===== src/rtl/arm_control_unit.sv =====
// arm_control_unit: instruction decode, NZCV flag register, condition check and IDLE/RUN/HALT sequencing.
// Latency: the Control word is combinational from InstrControl (0 cycles). flags, state and the counters update at the next edge.
// Backpressure: none. In IDLE and HALT the unit gates the PC and all write enables, and start resumes execution.
//
// Ports: clk/rst (sync, active-high), start (resume pulse), InstrControl = Instr[31:12],
//        ALUFlags = {N,Z,C,V} of the current cycle, Control = 13-bit datapath control word,
//        pc_en, flags (registered NZCV), state (00 IDLE, 01 RUN, 10 HALT), issued_count.
// Optional: define CTRL_SKIP_CNT_EN to add skipped_count (counted instructions that failed their condition).
module arm_control_unit #(
  parameter int CNT_W          = 16,
  parameter bit START_ON_RESET = 1'b0
) (
  input  logic             clk,
  input  logic             rst,
  input  logic             start,
  input  logic [19:0]      InstrControl,
  input  logic [3:0]       ALUFlags,
  output logic [12:0]      Control,
  output logic             pc_en,
  output logic [3:0]       flags,
  output logic [1:0]       state,
  output logic [CNT_W-1:0] issued_count
`ifdef CTRL_SKIP_CNT_EN
  ,
  output logic [CNT_W-1:0] skipped_count
`endif
);

  typedef enum logic [1:0] {
    S_IDLE = 2'b00,
    S_RUN  = 2'b01,
    S_HALT = 2'b10
  } state_t;

  localparam logic [CNT_W-1:0] CNT_MAX = '1;

  state_t st;

  logic [3:0] cond;
  logic [1:0] op;
  logic [5:0] funct;
  logic [3:0] rd;
  logic [3:0] cmd;

  assign cond  = InstrControl[19:16];
  assign op    = InstrControl[15:14];
  assign funct = InstrControl[13:8];
  assign rd    = InstrControl[3:0];
  assign cmd   = funct[4:1];

  // Rn is only consumed by the register file, not by this control unit.
  logic unused_rn;
  assign unused_rn = ^InstrControl[7:4];

  // Raw decode, before condition and FSM gating.
  logic       pcsrc_d, memtoreg_d, memwrite_d, alusrc_d, regwrite_d;
  logic [3:0] alu_d;
  logic [1:0] immsrc_d, regsrc_d;
  logic       setflags_d;   // instruction updates flags
  logic       upd_all_d;    // 1: load NZCV, 0: load N and Z only
  logic       illegal_d;
  logic       dp_ok, is_cmp;

  always_comb begin
    pcsrc_d    = 1'b0;
    memtoreg_d = 1'b0;
    memwrite_d = 1'b0;
    alusrc_d   = 1'b0;
    regwrite_d = 1'b0;
    alu_d      = 4'b0000;
    immsrc_d   = 2'b00;
    regsrc_d   = 2'b00;
    setflags_d = 1'b0;
    upd_all_d  = 1'b0;
    illegal_d  = 1'b0;
    dp_ok      = 1'b1;
    is_cmp     = 1'b0;
    case (op)
      2'b00: begin
        case (cmd)
          4'b0100: begin alu_d = 4'b0000; upd_all_d = 1'b1; end // ADD
          4'b0010: begin alu_d = 4'b0001; upd_all_d = 1'b1; end // SUB
          4'b0000: alu_d = 4'b0010;                              // AND
          4'b1100: alu_d = 4'b0011;                              // ORR
          4'b0001: alu_d = 4'b0100;                              // EOR
          4'b1101: alu_d = 4'b0101;                              // MOV
          4'b1010: begin alu_d = 4'b0001; upd_all_d = 1'b1; is_cmp = 1'b1; end
          default: dp_ok = 1'b0;
        endcase
        // Unsupported commands fall through as a NOP with every field zero.
        if (dp_ok) begin
          alusrc_d   = funct[5];
          regwrite_d = ~is_cmp;
          setflags_d = funct[0] | is_cmp;
        end else begin
          alu_d     = 4'b0000;
          upd_all_d = 1'b0;
        end
      end
      2'b01: begin
        alusrc_d = 1'b1;
        immsrc_d = 2'b01;
        alu_d    = funct[3] ? 4'b0000 : 4'b0001;
        if (funct[0]) begin
          memtoreg_d = 1'b1;
          regwrite_d = 1'b1;
        end else begin
          memwrite_d = 1'b1;
          regsrc_d   = 2'b10;
        end
      end
      2'b10: begin
        immsrc_d = 2'b10;
        alusrc_d = 1'b1;
        regsrc_d = 2'b01;
        pcsrc_d  = 1'b1;
      end
      default: illegal_d = 1'b1;
    endcase
  end

  // ARM condition check against the registered flags.
  logic cond_ex;
  always_comb begin
    case (cond)
      4'b0000: cond_ex = flags[2];
      4'b0001: cond_ex = ~flags[2];
      4'b0010: cond_ex = flags[1];
      4'b0011: cond_ex = ~flags[1];
      4'b0100: cond_ex = flags[3];
      4'b0101: cond_ex = ~flags[3];
      4'b0110: cond_ex = flags[0];
      4'b0111: cond_ex = ~flags[0];
      4'b1000: cond_ex = flags[1] & ~flags[2];
      4'b1001: cond_ex = ~flags[1] | flags[2];
      4'b1010: cond_ex = (flags[3] == flags[0]);
      4'b1011: cond_ex = (flags[3] != flags[0]);
      4'b1100: cond_ex = ~flags[2] & (flags[3] == flags[0]);
      4'b1101: cond_ex = flags[2] | (flags[3] != flags[0]);
      4'b1110: cond_ex = 1'b1;
      default: cond_ex = 1'b0;
    endcase
  end

  // A halting instruction is neither executed nor counted.
  logic halt_now, counted, exec;
  assign halt_now = (st == S_RUN) && ((cond == 4'b1111) || illegal_d);
  assign counted  = (st == S_RUN) && !halt_now;
  assign exec     = counted && cond_ex;

  // A register write to R15 is a jump.
  assign Control = {(pcsrc_d | (regwrite_d && (rd == 4'hF))) & exec,
                    memtoreg_d,
                    memwrite_d & exec,
                    alu_d,
                    alusrc_d,
                    immsrc_d,
                    regwrite_d & exec,
                    regsrc_d};

  assign pc_en = (st == S_RUN);
  assign state = st;

  always_ff @(posedge clk) begin
    if (rst) begin
      st           <= START_ON_RESET ? S_RUN : S_IDLE;
      flags        <= 4'b0000;
      issued_count <= '0;
    end else begin
      case (st)
        S_IDLE:  if (start) st <= S_RUN;
        S_RUN:   if (halt_now) st <= S_HALT;
        S_HALT:  if (start) st <= S_RUN;
        default: st <= S_IDLE;
      endcase
      if (exec && setflags_d) begin
        if (upd_all_d) flags <= ALUFlags;
        else           flags[3:2] <= ALUFlags[3:2];
      end
      if (counted && (issued_count != CNT_MAX))
        issued_count <= issued_count + 1'b1;
    end
  end

`ifdef CTRL_SKIP_CNT_EN
  always_ff @(posedge clk) begin
    if (rst)
      skipped_count <= '0;
    else if (counted && !cond_ex && (skipped_count != CNT_MAX))
      skipped_count <= skipped_count + 1'b1;
  end
`endif

endmodule


===== config.mk =====
export PLATFORM = ihp-sg13g2
export DESIGN_NAME = arm_control_unit
export DESIGN_NICKNAME = d
export VERILOG_FILES = /design/src/rtl/arm_control_unit.sv
export SDC_FILE = /design/constraint.sdc
export NUM_CORES = 1
export LEC_CHECK = 0
export BUFFER_PORTS_ARGS = -buffer_cell sg13g2_buf_2
export CORE_UTILIZATION = 47
export DETAILED_ROUTE_END_ITERATION = 7
export GPL_TIMING_DRIVEN = 0
export PLACE_DENSITY_LB_ADDON = 0.1
export SETUP_SLACK_MARGIN = 0.5
export SLEW_MARGIN = 10
export SYNTH_ARGS = -nofsm -noshare
export SYNTH_HDL_FRONTEND = slang
export SYNTH_SLANG_ARGS = --single-unit

===== constraint.sdc =====
create_clock -name clk -period 1.3 [get_ports clk]
set_clock_uncertainty 0.2 [all_clocks]
set_input_delay 0.26 -clock clk [delete_from_list [all_inputs] [get_ports clk]]
set_output_delay 0.26 -clock clk [all_outputs]
set_load 0.005 [all_outputs]

==> impl_metrics.json, run 1 <==
{
  "synthTopCellsByArea": "dfrbpq_1 38%, nor2_1 7.4%, o21ai_1 4.8%",
  "cts_buffers": 5,
  "start_util_pct": 48.9,
  "drtAntennaViolNets": 0,
  "critPathMostFrequentCell": "o21ai_1",
  "dr_total_vias": 1923,
  "cp_top_family": "simple AND/OR/NAND/NOR gates",
  "tns_ps": -5880,
  "drv_cap": 0,
  "crit_required_ps": 840,
  "reg2reg_from": "state[0]",
  "drv_fanout": 0,
  "core_mm2": 0.00584,
  "clockRootBuffer": "buf_4",
  "die-area_mm2": 0.0128,
  "synth_area_mm2": 0.00286,
  "cts_tree": "done",
  "pre_cts_ws_ps": -427,
  "cp-end-kind": "output pin",
  "fin_cells": 355,
  "grt_pass1_vias": 1809,
  "viasPerCell": 5.42,
  "path_clk_slew_ps": 50,
  "fin_area_mm2": 0.00491,
  "dpl-instance-area_mm2": 0.00368,
  "cp_max_fo": 5,
  "fin_crit_sh_pct": 134,
  "ys_ff_latch": 22,
  "grt_usage_pct": 8.12,
  "irDropWorstVdd_mv": 2.59,
  "globalplace.congestion": 0.561,
  "synth_cell_types": 37,
  "maxSlewHeadroom_pct": 90.4,
  "nets": 381,
  "clock.fmax_mhz": 572,
  "synth_top_flop_cell": "dfrbpq_1",
  "firstDrtPassIters": 4,
  "wl_per_cell_um": 23.3,
  "period_needed_ps": 1750,
  "crit_slowest_cell": "dfrbpq_2",
  "cts.sinks": 22,
  "h-tree-depth": 2,
  "finalHoldViolCount": 0,
  "cts_hold_buf": 0,
  "reg2reg_slack_ps": -340,
  "num_antenna_cells": 0,
  "clkLatencyLatePin_ps": 200,
  "grt_pass1_wl_um": 11500,
  "postRouteWirelength_um": 8260,
  "r2r_cells": 11,
  "grt-ovfl-total": 0,
  "fin_util_pct": 84.1,
  "status": "finished with violations",
  "drive_above_1_share_pct": 43.7,
  "synth.avg_cell_area_um2": 14.1,
  "worstMarginPinSlew_ps": 241,
  "syn_to_final_growth_pct": 71.9,
  "yosysWarnings": 1,
  "place_inst": 283,
  "die_h_um": 113,
  "worst_hold_path_type": "input port to flop",
  "clk_path_buf_depth": 2,
  "slew_violations": 0,
  "finalSetupViolations": 24,
  "cp_cell_sequence": "nand2b_1 > o21ai_1 > a21oi_1 > o21ai_1 > nand2_2 > nor4_2 > buf_2",
  "rsz0062_at_grt": "true",
  "taps": 0,
  "drc_errors": 0,
  "drt_iter0_markers": 97,
  "worst_setup_path_start_kind": "flop",
  "yosysTopAreaCell": "dfrbpq_1",
  "hold_start": "start",
  "arrival_ps": 1290,
  "power_density_mw_per_mm2": 323,
  "grt_max_degree": 9,
  "path_buf_inv": 1,
  "synth_top_area_share_pct": 37.7,
  "pin_count": 63,
  "holdPathStages": 3,
  "row_count": 20,
  "ys_seq_area_share_pct": 37.7,
  "static-leakage-power_nw": 111,
  "syn_inst": 202,
  "violations": "setup timing",
  "hpwl_um": 4790,
  "worstSetupPathType": "flop to output pin",
  "die_w_um": 113,
  "cpPeakStageDelay_ps": 220,
  "whs_endpoint": "state[0]",
  "port_buffers": 54,
  "layout_setup_ws_ps": -448,
  "antenna_found_initial": 0,
  "nFillCells": 210,
  "rr_endpoint": "issued_count[14]"
}
synthesized netlist by cell type (2+ instances only):
cell and n:
o21ai_1 15, or2_1 2, nand2_1 12, xnor2_1 7
a22oi_1 3, buf_1 7, and2_1 4, a21oi_1 9
nor2_1 29, nand4_1 5, buf_4 2, nand3_1 8
dfrbpq_1 22, nor2b_1 12, mux2_1 4, nor3_2 3
nand2b_1 8, and4_1 2, nor4_2 3, nor4_1 3
nor3_1 5, a21o_1 2, inv_1 13, xor2_1 8
a221oi_1 2
state kept, by name (all words and copies together) (netlist names):
signal	count
state	2
flags	4
issued_count	16
cell usage in the layout (no fill, tap or decap), types with 2 or more instances in the layout:
| cell | synthesis | final |
|---|---|---|
| xor2_1 | 8 | 8 |
| buf_1 | 7 | 45 |
| a21oi_2 | 1 | 4 |
| nor2_2 | 0 | 4 |
| buf_4 | 2 | 8 |
| nor2b_2 | 1 | 2 |
| tiehi | 1 | 22 |
| nand3_1 | 8 | 8 |
| nand4_1 | 5 | 5 |
| a21o_1 | 2 | 2 |
| nand2b_1 | 8 | 7 |
| nor3_2 | 3 | 7 |
| nand2_2 | 1 | 7 |
| nor2_1 | 29 | 25 |
| a221oi_1 | 2 | 2 |
| nand2_1 | 12 | 6 |
| mux2_1 | 4 | 4 |
| o21ai_1 | 15 | 15 |
| buf_2 | 1 | 60 |
| a22oi_1 | 3 | 3 |
| inv_2 | 0 | 4 |
| buf_8 | 1 | 20 |
| nor4_2 | 3 | 6 |
| or2_1 | 2 | 2 |
| inv_1 | 13 | 10 |
| and2_1 | 4 | 4 |
| and4_1 | 2 | 2 |
| nor2b_1 | 12 | 11 |
| buf_16 | 0 | 8 |
| dfrbpq_2 | 0 | 21 |
| a21oi_1 | 9 | 6 |
| xnor2_1 | 7 | 7 |
metal layers:
metal	wire (µm)	part of all wire [%]	vias up	GRT usage, %
Metal1	-	-	980	-
Metal2	4520	55	858	22.2
Metal3	3260	39	85	11.5
Metal4	480	5.8	0	0.114
Metal5	0	0	-	0
report_power, final:
part           internal, mW  switching [mW]  total, mW
combinational         0.196           0.137      0.333
clock                 0.155           0.164      0.320
sequential            0.928         0.00510      0.933
total                  1.28           0.306       1.59
worst min-delay path, stage by stage:
cell      delay [ps]
buf_2             70
nand2b_1          60
a21oi_2           60
final cells by class:
class / instances / area [µm²] / area share, %
Timing Repair Buffer: 124 / 1570 / 31.9
Inverter: 13 / 90.7 / 1.85
Multi-Input combinational cell: 154 / 1710 / 34.7
Buffer: 11 / 174 / 3.55
Clock buffer: 6 / 79.8 / 1.63
Tie cell: 23 / 167 / 3.40
Sequential cell: 22 / 1120 / 22.7
Clock inverter: 2 / 10.9 / 0.222
how the worst max path moves through the flow:
stage / cells after the start / end / slack (ps) / from
6_report: 7 / Control[10] / -450 / flags[2]
5_1_grt: 7 / Control[10] / -530 / flags[2]
4_1_cts: 6 / Control[10] / -310 / flags[0]
3_5_place_dp: 9 / Control[10] / -430 / InstrControl[19]
3_3_place_gp: 8 / Control[10] / -300 / InstrControl[18]
2_1_floorplan: 8 / issued_count[10] / -40 / InstrControl[19]
what timing repair did:
item | CTS | global route
setup buffers | 42 | 22
pin swaps | 24 | 17
gates resized for setup | 72 | 28
setup endpoints to repair | 57 | 57
gates cloned | 0 | 0
metrics by stage:
stage,power (mW),hold slack [ps]
finish,1.59,94.0
global route,1.65,76.4
CTS,1.53,55.6
floorplan,1.05,108
global placement,1.11,115
detailed placement,1.12,121
cell families (layout without fill, tap and decap cells):
| kind of cell | after synthesis | count (layout) | synth area share, % |
|---|---|---|---|
| DFF | 22 | 22 | 37.7 |
| muxes | 4 | 4 | 2.54 |
| xor gates and xnor gates | 15 | 15 | 7.62 |
| and+or+nand+nor | 103 | 103 | 34.0 |
| other | 2 | 23 | 0.508 |
| AOI/OAI and AO/OA | 32 | 32 | 11.2 |
| buffers and inverters | 24 | 156 | 6.41 |
No activity file was read; power rests on OpenSTA's default activity.
==> run 2, diff against run 1 <==
Settings changed: PLACE_DENSITY_LB_ADDON 0.1 to 0.3, SETUP_SLACK_MARGIN 0.5 to not set.
==> run 2 against run 1 <==
  * Wire length is 17% lower
  * Clock power is 7.8% lower
  * The flow still finishes with violations (setup timing)
  * Fmax is 7.3% higher
  * Sequential share of layout area is 3.2 points higher
  * Register-to-register slack better by 180 ps
  * Count of clock-buffer cells in the layout is 1 lower
  * Sequential cell count stayed put
  * Critical path depth stayed put
  * Core utilization is 12 points lower
  * Non-clock buffer count is 32 lower
  * Global-route usage is 0.44 points lower
  * Largest power group unchanged
==> impl_metrics.json, run 2 (synthesis gave the netlist of run 1 again) <==
{
  "status": "finished with violations",
  "violations": "setup timing",
  "core_mm2": 0.00584,
  "postRouteWirelength_um": 6830,
  "final_common_cell": "buf_2",
  "fin_util_pct": 71.7,
  "start_util_pct": 48.9,
  "cp-end-kind": "output pin",
  "pin_count": 63,
  "clockRootBuffer": "buf_4",
  "hpwl_um": 4830,
  "cts.sinks": 22,
  "layout_setup_ws_ps": -328,
  "crit_required_ps": 840,
  "port_buffers": 54,
  "p_clk_share_pct": 20.3,
  "switchingPower_mw": 0.262,
  "power_density_mw_per_mm2": 348,
  "antenna_found_initial": 0,
  "slew_violations": 0,
  "grt_pass1_wl_um": 10800,
  "grt-ovfl-total": 0,
  "seqCellArea_mm2": 0.00109,
  "layout_common_cells": "57 x buf_2, 32 x buf_1, 29 x nor2_1",
  "power_frac_comb_pct": 16.0,
  "pre_cts_ws_ps": -547,
  "drive_above_1_share_pct": 32.6,
  "p_seq_share_pct": 63.7,
  "num_antenna_cells": 0,
  "dr_total_vias": 1677,
  "path_clk_slew_ps": 50,
  "drc_errors": 0,
  "die_h_um": 113,
  "cts_buffers": 5,
  "irDropWorstVdd_mv": 2.66,
  "fin_crit_sh_pct": 125,
  "worst_setup_path_start_kind": "flop",
  "drt_iter0_markers": 78,
  "row_count": 20,
  "viasPerCell": 5.21,
  "static-leakage-power_nw": 132,
  "maxSlewHeadroom_pct": 91.7,
  "globalplace.congestion": 0.543,
  "nFillCells": 287,
  "grt_max_degree": 9,
  "firstDrtPassIters": 6,
  "clk_path_buf_depth": 2,
  "cp_cell_sequence": "or2_1 > o21ai_1 > a21oi_2 > o21ai_1 > nand2_2 > nor4_2 > buf_2",
  "crit_slowest_cell": "dfrbpq_2",
  "grt_usage_pct": 7.67,
  "grt_pass1_vias": 1737,
  "p_int_mw": 1.20,
  "critPathMostFrequentCell": "o21ai_1",
  "drv_cap": 0,
  "arrival_ps": 1170,
  "rsz0062_at_grt": "true",
  "taps": 0,
  "regMostFlops": "issued_count",
  "drtAntennaViolNets": 0,
  "worstSetupPathType": "flop to output pin",
  "switching_share_pct": 18.0,
  "clock.fmax_mhz": 614,
  "syn_to_final_growth_pct": 46.7,
  "multi_input_area_mm2": 0.00166,
  "period_needed_ps": 1630,
  "clkLatencyLatePin_ps": 190,
  "h-tree-depth": 2,
  "finalHoldViolCount": 0,
  "worstMarginPinSlew_ps": 207,
  "r2r_cells": 9,
  "die-area_mm2": 0.0128,
  "drv_fanout": 0,
  "cpPeakStageDelay_ps": 220,
  "cts_hold_buf": 0,
  "worst_hold_path_type": "input port to flop",
  "cp_max_fo": 6,
  "holdPathStages": 3,
  "cts_tree": "done",
  "power_mw": 1.46,
  "nets": 349,
  "die_w_um": 113,
  "finalSetupViolations": 23,
  "largest_register_ffs": 16,
  "wl_per_cell_um": 21.2
}
==> run 2: cell count changes in the layout (fill, tap and decap cells not counted), sizes merged <==
cell,before,now
buf,141,108
==> run 2: metrics by stage <==
step / cells / hold slack (ps) / setup TNS [ps] / instance area, µm²
finish: 322 / 81.6 / -2870 / 4190
global route: 322 / 76.6 / -4970 / 4190
CTS: 321 / 51.6 / -2690 / 4120
detailed placement: 283 / 122 / -9750 / 3590
global placement: 277 / 114 / -3900 / 3540
floorplan: 223 / 108 / -327 / 3050
==> run 2: area by class of cell <==
type                    count  share of cell area [%]
flip-flops and latches     22                    25.9
inverters                  13                    1.73
clock inverters             2                   0.260
multi-input cells         154                    39.5
repair buffers             93                    23.1
clock buffers               5                    1.73
plain buffers              10                    3.77
tie cells                  23                    3.98
==> run 2: worst max-delay path, delay by kind of cell (launching register included) <==
| kind | cells | cell delay (ps) |
|---|---|---|
| AOI/OAI and AO/OA | 3 | 340 |
| and+or+nand+nor | 3 | 330 |
| DFF | 1 | 220 |
| buffers and inverters | 1 | 110 |
==> run 2: what timing repair did <==
item	4_1_cts	5_1_grt
setup buffers	33	9
gates resized for setup	34	9
pin swaps	20	14
endpoints found under the setup margin	26	29
==> run 2: layer usage <==
metal	part of all wire [%]	vias up	wire length, µm	global-route usage [%]
Metal1	-	915	-	-
Metal2	56	728	3810	20.3
Metal3	41	34	2830	11.4
Metal4	2.7	0	185	0.152
Metal5	0	-	0	0
==> run 2: worst paths after layout <==
path / startpoint / endpoint / slack, ps
max: flags[3] / Control[10] / -330
min: start / state[0] / 80
max reg2reg: state[0] / flags[0] / -160
min reg2reg: issued_count[10] / issued_count[10] / 140
==> run 2: power by group through the flow <==
stage / Combinational, mW / Sequential (mW) / Clock, mW
floorplan: 0.0989 / 0.941 / 0
global placement: 0.161 / 0.941 / 0
detailed placement: 0.167 / 0.942 / 0
CTS: 0.226 / 0.930 / 0.306
global route: 0.258 / 0.929 / 0.333
finish: 0.234 / 0.930 / 0.295
==> run 3, diff against run 2 <==
Settings changed: PLACE_DENSITY set to 0.78, PLACE_DENSITY_LB_ADDON 0.3 to not set.
==> run 3 against run 2 <==
  * The run still ends with setup timing unresolved
  * Global-route usage decreased by 0.42 points
  * Die area stayed put
  * Via count grew 3.6%
  * Worst setup slack improved by 22 ps
  * Combinational power down 4%
  * Critical path depth unchanged
  * Sequential share of layout area grew 0.34 points
  * Register-to-register slack got worse by 110 ps
  * Sequential power hardly changed
  * Wire length down 0.10%
  * Count of clock-buffer cells in the layout unchanged
  * Sequential cell count stayed put
  * Critical path type unchanged
==> impl_metrics.json, run 3 (synthesis gave the netlist of run 1 again) <==
{
  "fin_area_mm2": 0.00420,
  "port_buffers": 54,
  "cts.sinks": 22,
  "antenna_found_initial": 0,
  "power_mw": 1.45,
  "die_w_um": 113,
  "violations": "setup timing",
  "pre_cts_ws_ps": -501,
  "fin_crit_sh_pct": 124,
  "arrival_ps": 1150,
  "drtAntennaViolNets": 0,
  "wl_metal3_um": 2630,
  "clkLatencyLatePin_ps": 190,
  "critPathLaunch": "flags[0]",
  "drive_above_1_share_pct": 35.4,
  "clock.fmax_mhz": 623,
  "postRouteWirelength_um": 6820,
  "row_count": 20,
  "pin_count": 63,
  "die-area_mm2": 0.0128,
  "fin_cells": 328,
  "grt_pass1_vias": 1727,
  "period_needed_ps": 1610,
  "reg2reg_from": "flags[0]",
  "place_inst": 283,
  "final_common_cell": "buf_2",
  "wl_per_cell_um": 20.8,
  "layout_setup_ws_ps": -306,
  "drt_iter0_markers": 64,
  "drv_fanout": 0,
  "taps": 0,
  "largest_register_ffs": 16,
  "worstMarginPinSlew_ps": 164,
  "nFillCells": 281,
  "dpl-instance-area_mm2": 0.00359,
  "static-leakage-power_nw": 131,
  "viasPerCell": 5.30,
  "die_h_um": 113,
  "slew_violations": 0,
  "maxSlewHeadroom_pct": 93.5,
  "layout_common_cells": "58 x buf_2, 39 x buf_1, 27 x nor2_1",
  "clockRootBuffer": "buf_4",
  "start_util_pct": 48.9,
  "nets": 355,
  "num_antenna_cells": 0,
  "syn_to_final_growth_pct": 46.9,
  "irDropWorstVdd_mv": 3.30,
  "timing.hold.ws_ps": 57.4,
  "drc_errors": 0,
  "cpPeakStageDelay_ps": 220,
  "path_clk_slew_ps": 40,
  "cp_cell_sequence": "inv_1 > o21ai_1 > a21oi_1 > o21ai_1 > nand2_2 > nor4_2 > buf_2",
  "core_mm2": 0.00584,
  "hpwl_um": 4860,
  "wl_metal2_um": 4010,
  "worst_hold_path_type": "input port to flop",
  "globalplace.congestion": 0.473,
  "clk_path_buf_depth": 2,
  "power_density_mw_per_mm2": 346,
  "path_buf_inv": 2,
  "drv_cap": 0,
  "regMostFlops": "issued_count",
  "cts_buffers": 5,
  "tns_ps": -2440,
  "cts_tree": "done",
  "crit_required_ps": 840,
  "firstDrtPassIters": 4,
  "cp_top_family": "compound AO/OA/AOI/OAI gates",
  "worst_setup_path_start_kind": "flop",
  "cp_max_fo": 6,
  "critPathMostFrequentCell": "o21ai_1",
  "finalHoldViolCount": 0,
  "h-tree-depth": 2,
  "grt_usage_pct": 7.25,
  "grt-ovfl-total": 0,
  "rsz0062_at_grt": "true",
  "finalSetupViolations": 24,
  "fin_util_pct": 71.9,
  "dr_total_vias": 1737,
  "crit_slowest_cell": "dfrbpq_2",
  "hold_start": "start",
  "worstSetupPathType": "flop to output pin",
  "wl_metal4_um": 157,
  "status": "finished with violations",
  "cp-end-kind": "output pin",
  "grt_pass1_wl_um": 10600,
  "grt_max_degree": 9
}
==> run 3: changes by cell type in the layout (fill, tap and decap cells not counted), sizes merged <==
cell,delta
buf,+6
==> run 3: final cells by class <==
cell class	instances	area [µm²]	area share (%)
multi-input cells	154	1670	39.8
flip-flops and latches	22	1100	26.3
repair buffers	99	949	22.6
tie cells	23	167	3.98
plain buffers	10	151	3.59
clock buffers	5	72.6	1.73
inverters	13	72.6	1.73
clock inverters	2	10.9	0.259
==> run 3: final timing paths <==
check / endpoint / slack (ps) / cells past startpoint
setup / recovery: Control[10] / -310 / 7
hold / removal: state[0] / 60 / 3
setup reg to reg: flags[2] / -270 / 11
hold reg to reg: issued_count[10] / 130 / 2
==> run 3: report_power, final <==
group	internal (mW)	switching [mW]
Sequential	0.927	0.00382
Clock	0.146	0.152
Combinational	0.113	0.111
==> run 3: routing by layer <==
metal | vias to the layer above | share of wire, % | global-route usage [%]
Metal2 | 769 | 59 | 20.3
Metal1 | 925 | - | -
Metal3 | 40 | 39 | 10.0
Metal4 | 3 | 2.3 | 0
Metal5 | - | 0.29 | 0
==> run 3: repair_timing <==
| item | 4_1_cts | 5_1_grt |
|---|---|---|
| resized for setup | 34 | 18 |
| hold endpoints to repair | 0 | 0 |
| setup endpoints to repair | 25 | 27 |
| pin swaps | 19 | 16 |
| hold buffers | 0 | 0 |
| setup buffers | 33 | 17 |
==> run 3: worst min-delay path: stages <==
cell and delay, ps:
buf_2 60, nand2b_1 40, a21oi_1 50
